### config.mk
export PLATFORM = asap7
export DESIGN_NAME = demux1_4_seq
export DESIGN_NICKNAME = d
export VERILOG_FILES = /design/src/rtl/demux_pkg.sv /design/src/rtl/demux_slot.sv /design/src/rtl/demux1_4_seq.sv
export SDC_FILE = /design/constraint.sdc
export NUM_CORES = 1
export LEC_CHECK = 0
export ABC_AREA = 0
export BUFFER_PORTS_ARGS = -buffer_cell BUFx2_ASAP7_75t_R
export CORE_AREA = 1 1 10.1 12.6
export CORNER = TC
export CTS_BUF_LIST = BUFx8_ASAP7_75t_R BUFx16f_ASAP7_75t_R
export DETAILED_ROUTE_END_ITERATION = 8
export DIE_AREA = 0 0 11.1 13.6
export PLACE_DENSITY = 0.44
export SYNTH_ARGS = -nofsm -noshare
export SYNTH_HDL_FRONTEND = slang
export SYNTH_SLANG_ARGS = --single-unit
### constraint.sdc
# times in ps, capacitances in fF
create_clock -name clk -period 530 [get_ports clk]
set_clock_uncertainty 5 [all_clocks]
set_input_delay 53 -clock clk [delete_from_list [all_inputs] [get_ports clk]]
set_output_delay 53 -clock clk [all_outputs]
set_load 0.5 [all_outputs]
### src/rtl/demux_pkg.sv
// Shared types and sizing for the registered 1:4 demultiplexer.
package demux_pkg;

    localparam int unsigned NCH   = 4;
    localparam int unsigned SEL_W = 2;

    typedef logic [SEL_W-1:0] sel_t;

    typedef enum logic {
        EMPTY = 1'b0,
        FULL  = 1'b1
    } slot_state_t;

endpackage

### src/rtl/demux_slot.sv
// One-entry output channel register: loads on push, frees on pop, and a
// same-cycle push/pop keeps the channel full with the new word.
module demux_slot
    import demux_pkg::*;
#(
    parameter int unsigned W = 8
) (
    input  logic         clk,
    input  logic         rst_n,
    input  logic         load,
    input  logic [W-1:0] d,
    input  logic         pop,
    output logic [W-1:0] q,
    output logic         valid
);

    slot_state_t state, state_nxt;

    always_ff @(posedge clk or negedge rst_n) begin
        if (!rst_n) begin
            state <= EMPTY;
        end else begin
            state <= state_nxt;
        end
    end

    always_comb begin
        state_nxt = state;
        unique case (state)
            EMPTY: if (load) state_nxt = FULL;
            FULL:  if (!load && pop) state_nxt = EMPTY;
            default: state_nxt = EMPTY;
        endcase
    end

    // Held word only changes on a load, so a stalled channel stays stable.
    always_ff @(posedge clk or negedge rst_n) begin
        if (!rst_n) begin
            q <= '0;
        end else if (load) begin
            q <= d;
        end
    end

    assign valid = (state == FULL);

endmodule

### src/rtl/demux1_4_seq.sv
// Registered 1:4 demultiplexer with per-channel valid/ready handshakes.
// Define DEMUX_RR_EN to replace in_sel with an internal round-robin pointer.
module demux1_4_seq
    import demux_pkg::*;
#(
    parameter int unsigned W = 8
) (
    input  logic             clk,
    input  logic             rst_n,
    input  logic [W-1:0]     in_data,
    input  logic [SEL_W-1:0] in_sel,
    input  logic             in_valid,
    output logic             in_ready,
    output logic [NCH*W-1:0] out_data,
    output logic [NCH-1:0]   out_valid,
    input  logic [NCH-1:0]   out_ready,
    output logic [SEL_W-1:0] cur_sel
);

    sel_t           s;
    logic           accept;
    logic [NCH-1:0] load;
    logic [NCH-1:0] pop;

`ifdef DEMUX_RR_EN
    sel_t rr_ptr;
    logic unused_sel;

    // Pointer steps only on accept; a stalled channel blocks without skipping.
    always_ff @(posedge clk or negedge rst_n) begin
        if (!rst_n) begin
            rr_ptr <= '0;
        end else if (accept) begin
            rr_ptr <= rr_ptr + sel_t'(1);
        end
    end

    assign s          = rr_ptr;
    assign unused_sel = ^in_sel;
`else
    assign s = in_sel;
`endif

    assign cur_sel  = s;
    assign in_ready = ~out_valid[s] | out_ready[s];
    assign accept   = in_valid & in_ready;
    assign pop      = out_valid & out_ready;

    always_comb begin
        load    = '0;
        load[s] = accept;
    end

    for (genvar k = 0; k < NCH; k++) begin : g_slot
        demux_slot #(
            .W(W)
        ) u_slot (
            .clk   (clk),
            .rst_n (rst_n),
            .load  (load[k]),
            .d     (in_data),
            .pop   (pop[k]),
            .q     (out_data[k*W +: W]),
            .valid (out_valid[k])
        );
    end

endmodule

==> out/metrics.csv, run 1 <==
metric;value;unit
status;completed;
Skew-Pair Late Insertion Delay;47;ps
required time of the critical path;472;ps
Site Rows;42;
post-cts sizing count;0;
Syn Area/Cell;0.1434;µm²
Worst Path Buf+Inv;1;
Final period util;55.28;%
WL per Instance;1.798;µm
Initial DRT Pass Iterations;3;
CTS Hold Bufs;0;
Initial Util;24.39;%
crit-path leading delay family;flip-flops;
CP max stage cell;DFFASRHQNx1;
Crit Path Max Fanout;3;
number of global-route vias before repair;1714;
detailed placement HPWL;462.6;µm
Worst Setup Start Kind;flop;
layout cell share with drive strength beyond 1;35.66;%
Power Dens Cells;6557;nW/µm²
post-route cell area;32.78;µm²
Setup Viol. Count Final;0;
GP Congestion;0.5231;
R2R Path Start;g_slot[0].u_slot.valid;
width of the chip;11.10;µm
GRT Total Usage;5.017;%
ANT nets after route;0;
M3 wire length;275;µm
register area share after synthesis;54.39;%
synth unique cells;19;
Worst-Margin Slew;158.4;ps
post-route setup slack;237.0;ps
Slew Viols, Final;0;
CP max stage delay;70;ps
synthesized netlist cell count;175;
Synth warnings;1;
Longest Clk Path Bufs;2;
hold_ws;26.85;ps
Core ar.;102.9;µm²
first-pass GRT wire length;913;µm
Final #Nets;274;
#FFs+latches synth;36;
relative slew slack;50.50;%
# DRC;0;
Hold Path Class;in -> async;
setup TNS;0;ps
total gr overflow;0;
H-tree depth;2;
pin count of the biggest net entering global routing;37;
cell chain of the critical path;OR3x1, OA211x2, AO21x1, BUFx2;
CTS tree;built;
ant diodes;0;
DIE HEIGHT;13.60;µm
M2 WL;253;µm
worst vdd ir;1.625;mV
Critical R2R Capture;g_slot[0].u_slot.q[7];
mapped cell area;25.09;µm²
wire length on M4;49;µm
Final Hold Viols;0;
1st-iter DRT viols;48;
via/cell ratio;5.453;
static leakage;20.28;nW
setup slack, reg-to-reg;320;ps
capturing element type of the critical path;primary output;
postcts setup bufs;0;
RSZ-0062 raised after global routing;no;
root buffer cell;BUFx8;
CTS clk-pin slew, worst paths;16;ps
r2r worst-path depth;3;
Post-Place Setup Slack;241.6;ps
io pins;56;
Area Overhead vs Synth;30.62;%
CTS sink cnt;36;
WL final;615;µm
Final min period;293.0;ps
crit path kind;reg -> out;
max-cap viol count;0;
placed cell areas;31.61;µm²
Die ar.;151.0;µm²
via count;1865;
Max Freq;3413;MHz
input/output buffers;55;
Critical Path AT;235;ps
clock buffer count from CTS;5;
[how the worst max path moves through the flow]
stage / depth (start not counted) / from / slack, ps / to
after floorplan: 4 / in_sel[1] / 316 / in_ready
after global placement: 4 / in_sel[0] / 244 / g_slot[0].u_slot.q[5]
final: 4 / g_slot[1].u_slot.valid / 237 / in_ready
after global routing: 4 / g_slot[1].u_slot.valid / 228 / in_ready
after detailed placement: 4 / in_sel[0] / 242 / g_slot[0].u_slot.q[5]
after CTS: 4 / g_slot[1].u_slot.valid / 234 / in_ready
[cells in the final DEF, fill, tap and decap left out]
cell type and count:
OA211x2 3, BUFx2 55, NOR2x1 2, AO21x2 1
OR4x1 8, TIEHIx1 36, DFFASRHQNx1 36, OR5x1 8
BUFx8 6, OA21x2 19, OR2x2 4, AO21x1 16
AND3x1 14, NAND2x1 3, AND4x1 2, INVx1 39
OR3x1 2, INVx2 2, NAND2x2 2
[cells by family after synthesis]
logic type	Yosys count	synth area share [%]
and+or+nand+nor	45	17.66
AOI/OAI and AO/OA	39	15.11
other	1	0.1743
DFF	36	54.39
buffers and inverters	54	12.67
[power by group]
part,total (mW),internal [mW],switching (mW)
clock,0.0670,0.0393,0.0277
combinational,0.0565,0.0297,0.0268
sequential,0.0914,0.0868,0.00461
total,0.215,0.156,0.0591
[worst reg2reg max path: cells and delay by family, from the launching register on]
kind               cells  stage delay [ps]
and+or+nand+nor        2               85
DFF                    1               68
AOI/OAI and AO/OA      1               36
[final cells by class]
| class | count | area (µm²) |
|---|---|---|
| Fill cell | 539 | 70.10 |
| Sequential cell | 36 | 13.65 |
| Multi-Input combinational cell | 84 | 8.223 |
| Timing Repair Buffer | 55 | 4.010 |
| Tap cell | 84 | 2.449 |
| Inverter | 39 | 1.706 |
| Tie cell | 36 | 1.575 |
| Clock buffer | 6 | 1.050 |
| Clock inverter | 2 | 0.1166 |
[through the flow]
stage | utilization, % | power [mW] | std cells
floorplan | - | 0.1275 | 210
global placement | 30.73 | 0.1502 | 334
detailed placement | 30.73 | 0.1504 | 334
CTS | 31.86 | 0.2178 | 342
global route | 31.86 | 0.2241 | 342
finish | 31.86 | 0.2149 | 342
[flip-flops by register name, indices dropped and copies added, names as in the netlist]
signal,flops
g_slot.u_slot.q,32
g_slot.u_slot.valid,4
[cell usage after synthesis (all sizes together)]
cell	number	area [µm²]
AND3	14	1.225
AND4	2	0.2041
AO21	17	1.502
BUF	15	1.473
DFFASRHQN	36	13.65
INV	39	1.706
NAND2	5	0.5540
NOR2	2	0.1750
OA21	19	1.939
OA211	3	0.3499
OR2	4	0.3499
OR3	2	0.1750
OR4	8	0.8165
OR5	8	0.9331
TIEHI	1	0.04374
[routing by layer]
metal	part of all wire, %	GRT usage [%]	vias up
M5	6.0	2.459	0
M4	8.0	1.902	36
M3	45	9.209	107
M7	0	0	-
M1	-	-	699
M2	41	11.18	1023
M6	0	0	0
Power figures use the tool's default switching activity.
==> run 2: changes to the inputs <==
ABC_AREA = 1   (was 0)
CORE_AREA = 1 1 11.8 14.6   (was 1 1 10.1 12.6)
DIE_AREA = 0 0 12.8 15.6   (was 0 0 11.1 13.6)
PLACE_DENSITY = 0.43   (was 0.44)
clock period = 290 ps   (was 530 ps; I/O delays follow)
==> out/metrics.csv, run 2 <==
metric;value;unit;change
capturing element type of the critical path;flop;;
clock buffer count from CTS;5;;unchanged
max-cap viol count;0;;unchanged
CTS tree;built;;
min-delay src;out_ready[3];;
layout cell share with drive strength beyond 1;34.55;%;-1.1 points
total gr overflow;0;;unchanged
mapped cell area;35.23;µm²;+40%
CP max stage delay;72;ps;+2 ps
Site Rows;50;;+19%
Slew Viols, Final;0;;unchanged
Final period util;93.22;%;
Crit Path Max Fanout;14;;+11
CP max stage cell;DFFASRHQNx1;;
ANT nets after route;0;;unchanged
Final min period;270.3;ps;
Final Hold Viols;0;;unchanged
root buffer cell;BUFx8;;
postcts setup bufs;0;;unchanged
CTS clk-pin slew, worst paths;16;ps;about the same
wire length on M4;47;µm;-4.1%
most frequent cells in the layout;BUFx2 (59), INVx1 (43), OAI21x1 (37), DFFASRHQNx1 (36), TIEHIx1 (36);;
setup slack, reg-to-reg;20;ps;-300 ps
via count;2230;;+20%
most frequent cells after synthesis;INVx1 (43), OAI21x1 (37), DFFASRHQNx1 (36);;
1st-iter DRT viols;44;;-8.3%
Critical R2R Capture;g_slot[3].u_slot.q[2];;
Synth warnings;1;;unchanged
Critical Path AT;295;ps;+60 ps
Largest register FFs;32;;unchanged
register area share after synthesis;38.74;%;-16 points
GRT Total Usage;4.818;%;-0.20 points
Core ar.;145.1;µm²;+41%
r2r worst-path depth;8;;+5
Worst Setup Start Kind;flop;;
crit path kind;reg -> reg;;
DIE HEIGHT;15.60;µm;+15%
Power Dens Cells;10660;nW/µm²;+63%
Setup Viol. Count Final;0;;unchanged
Final #Nets;347;;+27%
WL per Instance;1.772;µm;-1.5%
Area Overhead vs Synth;25.41;%;
# DRC;0;;unchanged
first-pass GRT wire length;1.183;mm;+30%
M2 WL;292;µm;+15%
post-cts sizing count;0;;unchanged
Longest Clk Path Bufs;2;;unchanged
relative slew slack;46.85;%;-3.6 points
required time of the critical path;315;ps;-157 ps
synth unique cells;18;;-1
Die ar.;199.7;µm²;+32%
Top Layer Used;M5;;
main flop type after synthesis;DFFASRHQNx1;;
static leakage;26.61;nW;+31%
Top reg by flops;g_slot.u_slot.q;;
pin count of the biggest net entering global routing;37;;unchanged
H-tree depth;2;;unchanged
Initial Util;24.28;%;-0.11 points
Synth area leaders;DFFASRHQNx1 (39%), NAND3x1 (15%), OAI21x1 (12%);;
Endpoint, Worst Hold;g_slot[3].u_slot.valid;;
synthesized netlist cell count;241;;+38%
setup TNS;0;ps;unchanged
commonest non-fill, non-tap cell in the layout;BUFx2;;
cell chain of the critical path;NOR2x1, INVx1, AOI21x1, NOR2x1, OAI21x1, BUFx6f, OAI21x1, NAND2x2;;
Max Freq;3699;MHz;
#FFs+latches synth;36;;unchanged
Filler cells;736;;+37%
input/output buffers;55;;unchanged
hold path cells;3;;
end-of-flow core utilization;30.45;%;-1.4 points
CTS sink cnt;36;;unchanged
M3 wire length;387;µm;+41%
number of global-route vias before repair;2190;;+28%
Syn Area/Cell;0.1462;µm²;+1.9%
RSZ-0062 raised after global routing;no;;
GP Congestion;0.5283;;+0.99%
Initial DRT Pass Iterations;2;;-1
top cell type's share of synthesized area;38.74;%;-16 points
detailed placement HPWL;592.8;µm;+28%
via/cell ratio;5.186;;-4.9%
R2R Path Start;g_slot[0].u_slot.valid;;
top cell type by total area after synthesis;DFFASRHQNx1;;
WL final;762;µm;+24%
Worst-Margin Slew;170.1;ps;+11.66 ps
count leader, synth;INVx1;;
Skew-Pair Late Insertion Delay;48;ps;about the same
ys async rst share;100.0;%;unchanged
Hold Path Class;in -> reg;;
io pins;56;;unchanged
worst vdd ir;3.365;mV;+110%
status;completed;;
width of the chip;12.80;µm;+15%
ant diodes;0;;unchanged
CTS Hold Bufs;4;;+4
==> run 2: power by group <==
part | internal, mW | switching (mW)
logic | 0.0717 | 0.102
clock network | 0.0817 | 0.0516
registers | 0.155 | 0.00895
==> run 2: per-layer routing <==
layer	GRT usage (%)	vias to the layer above
M1	-	871
M2	9.759	1250
M3	10.04	77
M4	1.612	32
M5	2.009	0
M6	0	0
M7	0	-
==> run 2: cells by family (layout without fill, tap and decap cells) <==
logic type / count (synthesis) / after routing / share of synthesized area [%]
DFF: 36 / 36 / 38.74
AOI/OAI and AO/OA: 46 / 46 / 15.56
buffers and inverters: 73 / 127 / 13.04
other: 1 / 36 / 0.1242
and+or+nand+nor: 85 / 85 / 32.53
==> run 2: final cells by class <==
cell class                 instances  area [µm²]  share of cell area [%]
multi-input combinational        131       16.94                   38.35
sequential                        36       13.65                   30.89
timing repair buffer              71       5.642                   12.77
tap                              100       2.916                   6.601
inverter                          49       2.231                   5.050
tie                               36       1.575                   3.564
clock buffer                       7       1.225                   2.772
==> run 2: stage by stage <==
stage                     power (mW)  cell area (µm²)  hold slack [ps]  instances  worst slack, ps
final                         0.4710            44.18            3.818        430            19.66
after global routing          0.4921            44.18            2.008        430            4.958
after CTS                     0.4785            44.18            2.779        430            18.43
after detailed placement      0.3438            42.66            42.02        419            7.958
after global placement        0.3427            42.66            41.79        419            9.172
after floorplan               0.2933            36.76            2.837        276            22.13
==> run 2: worst max-delay path: cells and delay by family, from the launching register on <==
kind,cells,cell delay (ps)
DFF,1,72
AOI/OAI and AO/OA,3,65
and+or+nand+nor,3,55
buffers and inverters,2,49
==> run 2: worst max-delay path by stage <==
stage / startpoint / end / slack (ps) / cells past startpoint
6_report: g_slot[0].u_slot.valid / g_slot[3].u_slot.q[2] / 20 / 8
5_1_grt: g_slot[0].u_slot.valid / g_slot[3].u_slot.q[2] / 5 / 8
2_1_floorplan: g_slot[0].u_slot.valid / g_slot[3].u_slot.q[0] / 22 / 8
4_1_cts: g_slot[0].u_slot.valid / g_slot[0].u_slot.q[4] / 18 / 8
3_5_place_dp: in_sel[0] / g_slot[2].u_slot.q[5] / 8 / 9
3_3_place_gp: in_sel[0] / g_slot[2].u_slot.q[6] / 9 / 9
==> run 3: changes to the inputs <==
PLACE_DENSITY = default   (was 0.43)
==> out/metrics.csv, run 3 (same netlist as run 2, synthesis figures left out) <==
metric;value;unit;change
status;completed;;
via/cell ratio;5.096;;-1.7%
wire length on M4;55;µm;+17%
Slew Viols, Final;0;;unchanged
max-cap viol count;0;;unchanged
Longest Clk Path Bufs;2;;unchanged
M3 wire length;379;µm;-2.1%
via count;2171;;-2.6%
input/output buffers;55;;unchanged
cell chain of the critical path;NOR2x1, INVx1, AOI21x1, NOR2x1, OAI21x1, BUFx6f, OAI21x1, NAND2x2;;
required time of the critical path;314;ps;about the same
layout cell share with drive strength beyond 1;33.44;%;-1.1 points
Final #Nets;342;;-1.4%
DIE HEIGHT;15.60;µm;unchanged
Top reg by flops;g_slot.u_slot.q;;
Post-Place Setup Slack;22.77;ps;+14.81 ps
Skew-Pair Late Insertion Delay;48;ps;about the same
capturing element type of the critical path;flop;;
crit path kind;reg -> reg;;
Core ar.;145.1;µm²;unchanged
Power Dens Cells;10550;nW/µm²;-1.0%
Crit. path cell count;8;;unchanged
# DRC;0;;unchanged
total gr overflow;0;;unchanged
Final min period;270.4;ps;+0.06220 ps
number of global-route vias before repair;2130;;-2.7%
Filler cells;704;;-4.3%
Top Layer Used;M5;;
RSZ-0062 raised after global routing;no;;
GRT Total Usage;4.553;%;-0.26 points
Max Freq;3698;MHz;about the same
post-route setup slack;19.59;ps;-0.06220 ps
Largest register FFs;32;;unchanged
H-tree depth;2;;unchanged
CP max stage cell;DFFASRHQNx1;;
Crit Path Max Fanout;36;;+22
Final Hold Viols;0;;unchanged
M2 WL;240;µm;-18%
Worst Path Buf+Inv;2;;unchanged
WL per Instance;1.660;µm;-6.3%
root buffer cell;BUFx8;;
width of the chip;12.80;µm;unchanged
Initial Util;24.28;%;unchanged
relative slew slack;47.40;%;+0.55 points
first-pass GRT wire length;1.128;mm;-4.6%
commonest non-fill, non-tap cell in the layout;BUFx2;;
r2r worst-path depth;8;;unchanged
detailed placement HPWL;576.2;µm;-2.8%
Initial DRT Pass Iterations;3;;+1
CTS sink cnt;36;;unchanged
Worst Setup Start Kind;flop;;
GP Congestion;0.5262;;-0.40%
Worst-Margin Slew;168.3;ps;-1.751 ps
ant diodes;0;;unchanged
Area Overhead vs Synth;23.88;%;
Die ar.;199.7;µm²;unchanged
ANT nets after route;0;;unchanged
io pins;56;;unchanged
Final period util;93.24;%;about the same
Power, Total;460.4;µW;-2.2%
CTS tree;built;;
setup TNS;0;ps;unchanged
worst vdd ir;2.887;mV;-14%
end-of-flow core utilization;30.08;%;-0.37 points
Site Rows;50;;unchanged
CTS clk-pin slew, worst paths;16;ps;about the same
static leakage;25.84;nW;-2.9%
crit-path leading delay family;flip-flops;;
CP max stage delay;72;ps;about the same
1st-iter DRT viols;44;;unchanged
pin count of the biggest net entering global routing;37;;unchanged
post-cts sizing count;0;;unchanged
Setup Viol. Count Final;0;;unchanged
most frequent cells in the layout;BUFx2 (59), INVx1 (44), OAI21x1 (37), DFFASRHQNx1 (36), TIEHIx1 (36);;
WL final;707;µm;-7.2%
clock buffer count from CTS;5;;unchanged
Critical Path AT;295;ps;about the same
Hold Path Class;in -> async;;
-- run 3: cell count changes in the layout (fill, tap and decap cells not counted), sizes merged --
| cell | delta |
|---|---|
| BUF | -6 |
| INV | +2 |
-- run 3: worst paths after layout --
check / from / end / slack [ps]
setup / recovery: g_slot[0].u_slot.valid / g_slot[3].u_slot.q[0] / 20
setup reg to reg: g_slot[0].u_slot.valid / g_slot[3].u_slot.q[0] / 20
hold reg to reg: g_slot[3].u_slot.valid / g_slot[3].u_slot.valid / 59
min in group clk: out_ready[1] / g_slot[1].u_slot.valid / 4
hold / removal: rst_n / g_slot[2].u_slot.q[1] / 2
max in group asynchronous: rst_n / g_slot[3].u_slot.q[0] / 240
-- run 3: layer usage --
metal	global-route usage (%)	vias to the layer above
M7	0	-
M6	0	0
M5	1.522	0
M4	1.692	42
M3	9.835	102
M2	8.988	1165
M1	-	862
-- run 3: power by group --
group	internal [mW]	leakage (nW)	switching [mW]
sequential	0.155	6.00	0.00925
combinational	0.0694	18.3	0.102
clock	0.0724	1.56	0.0526
total	0.297	25.8	0.164
-- run 3: final cells by class --
class                   count  area [µm²]  share of cell area [%]
tie cells                  36       1.575                   3.608
multi-input cells         131       16.94                   38.82
repair buffers             66       5.147                   11.79
inverters                  49       2.231                   5.112
well taps                 100       2.916                   6.682
flip-flops and latches     36       13.65                   31.27
clock buffers               6       1.050                   2.406
clock inverters             2      0.1312                  0.3007
-- run 3: repair_timing --
item,in CTS,in global routing
setup buffers,0,0
hold buffers,4,0
hold endpoints to repair,4,0
-- run 3: metrics by stage --
stage	instances	hold slack (ps)	instance area [µm²]
floorplan	276	2.837	36.76
global placement	414	41.88	42.17
detailed placement	414	41.68	42.17
CTS	426	3.766	43.64
global route	426	4.042	43.64
finish	426	2.432	43.64
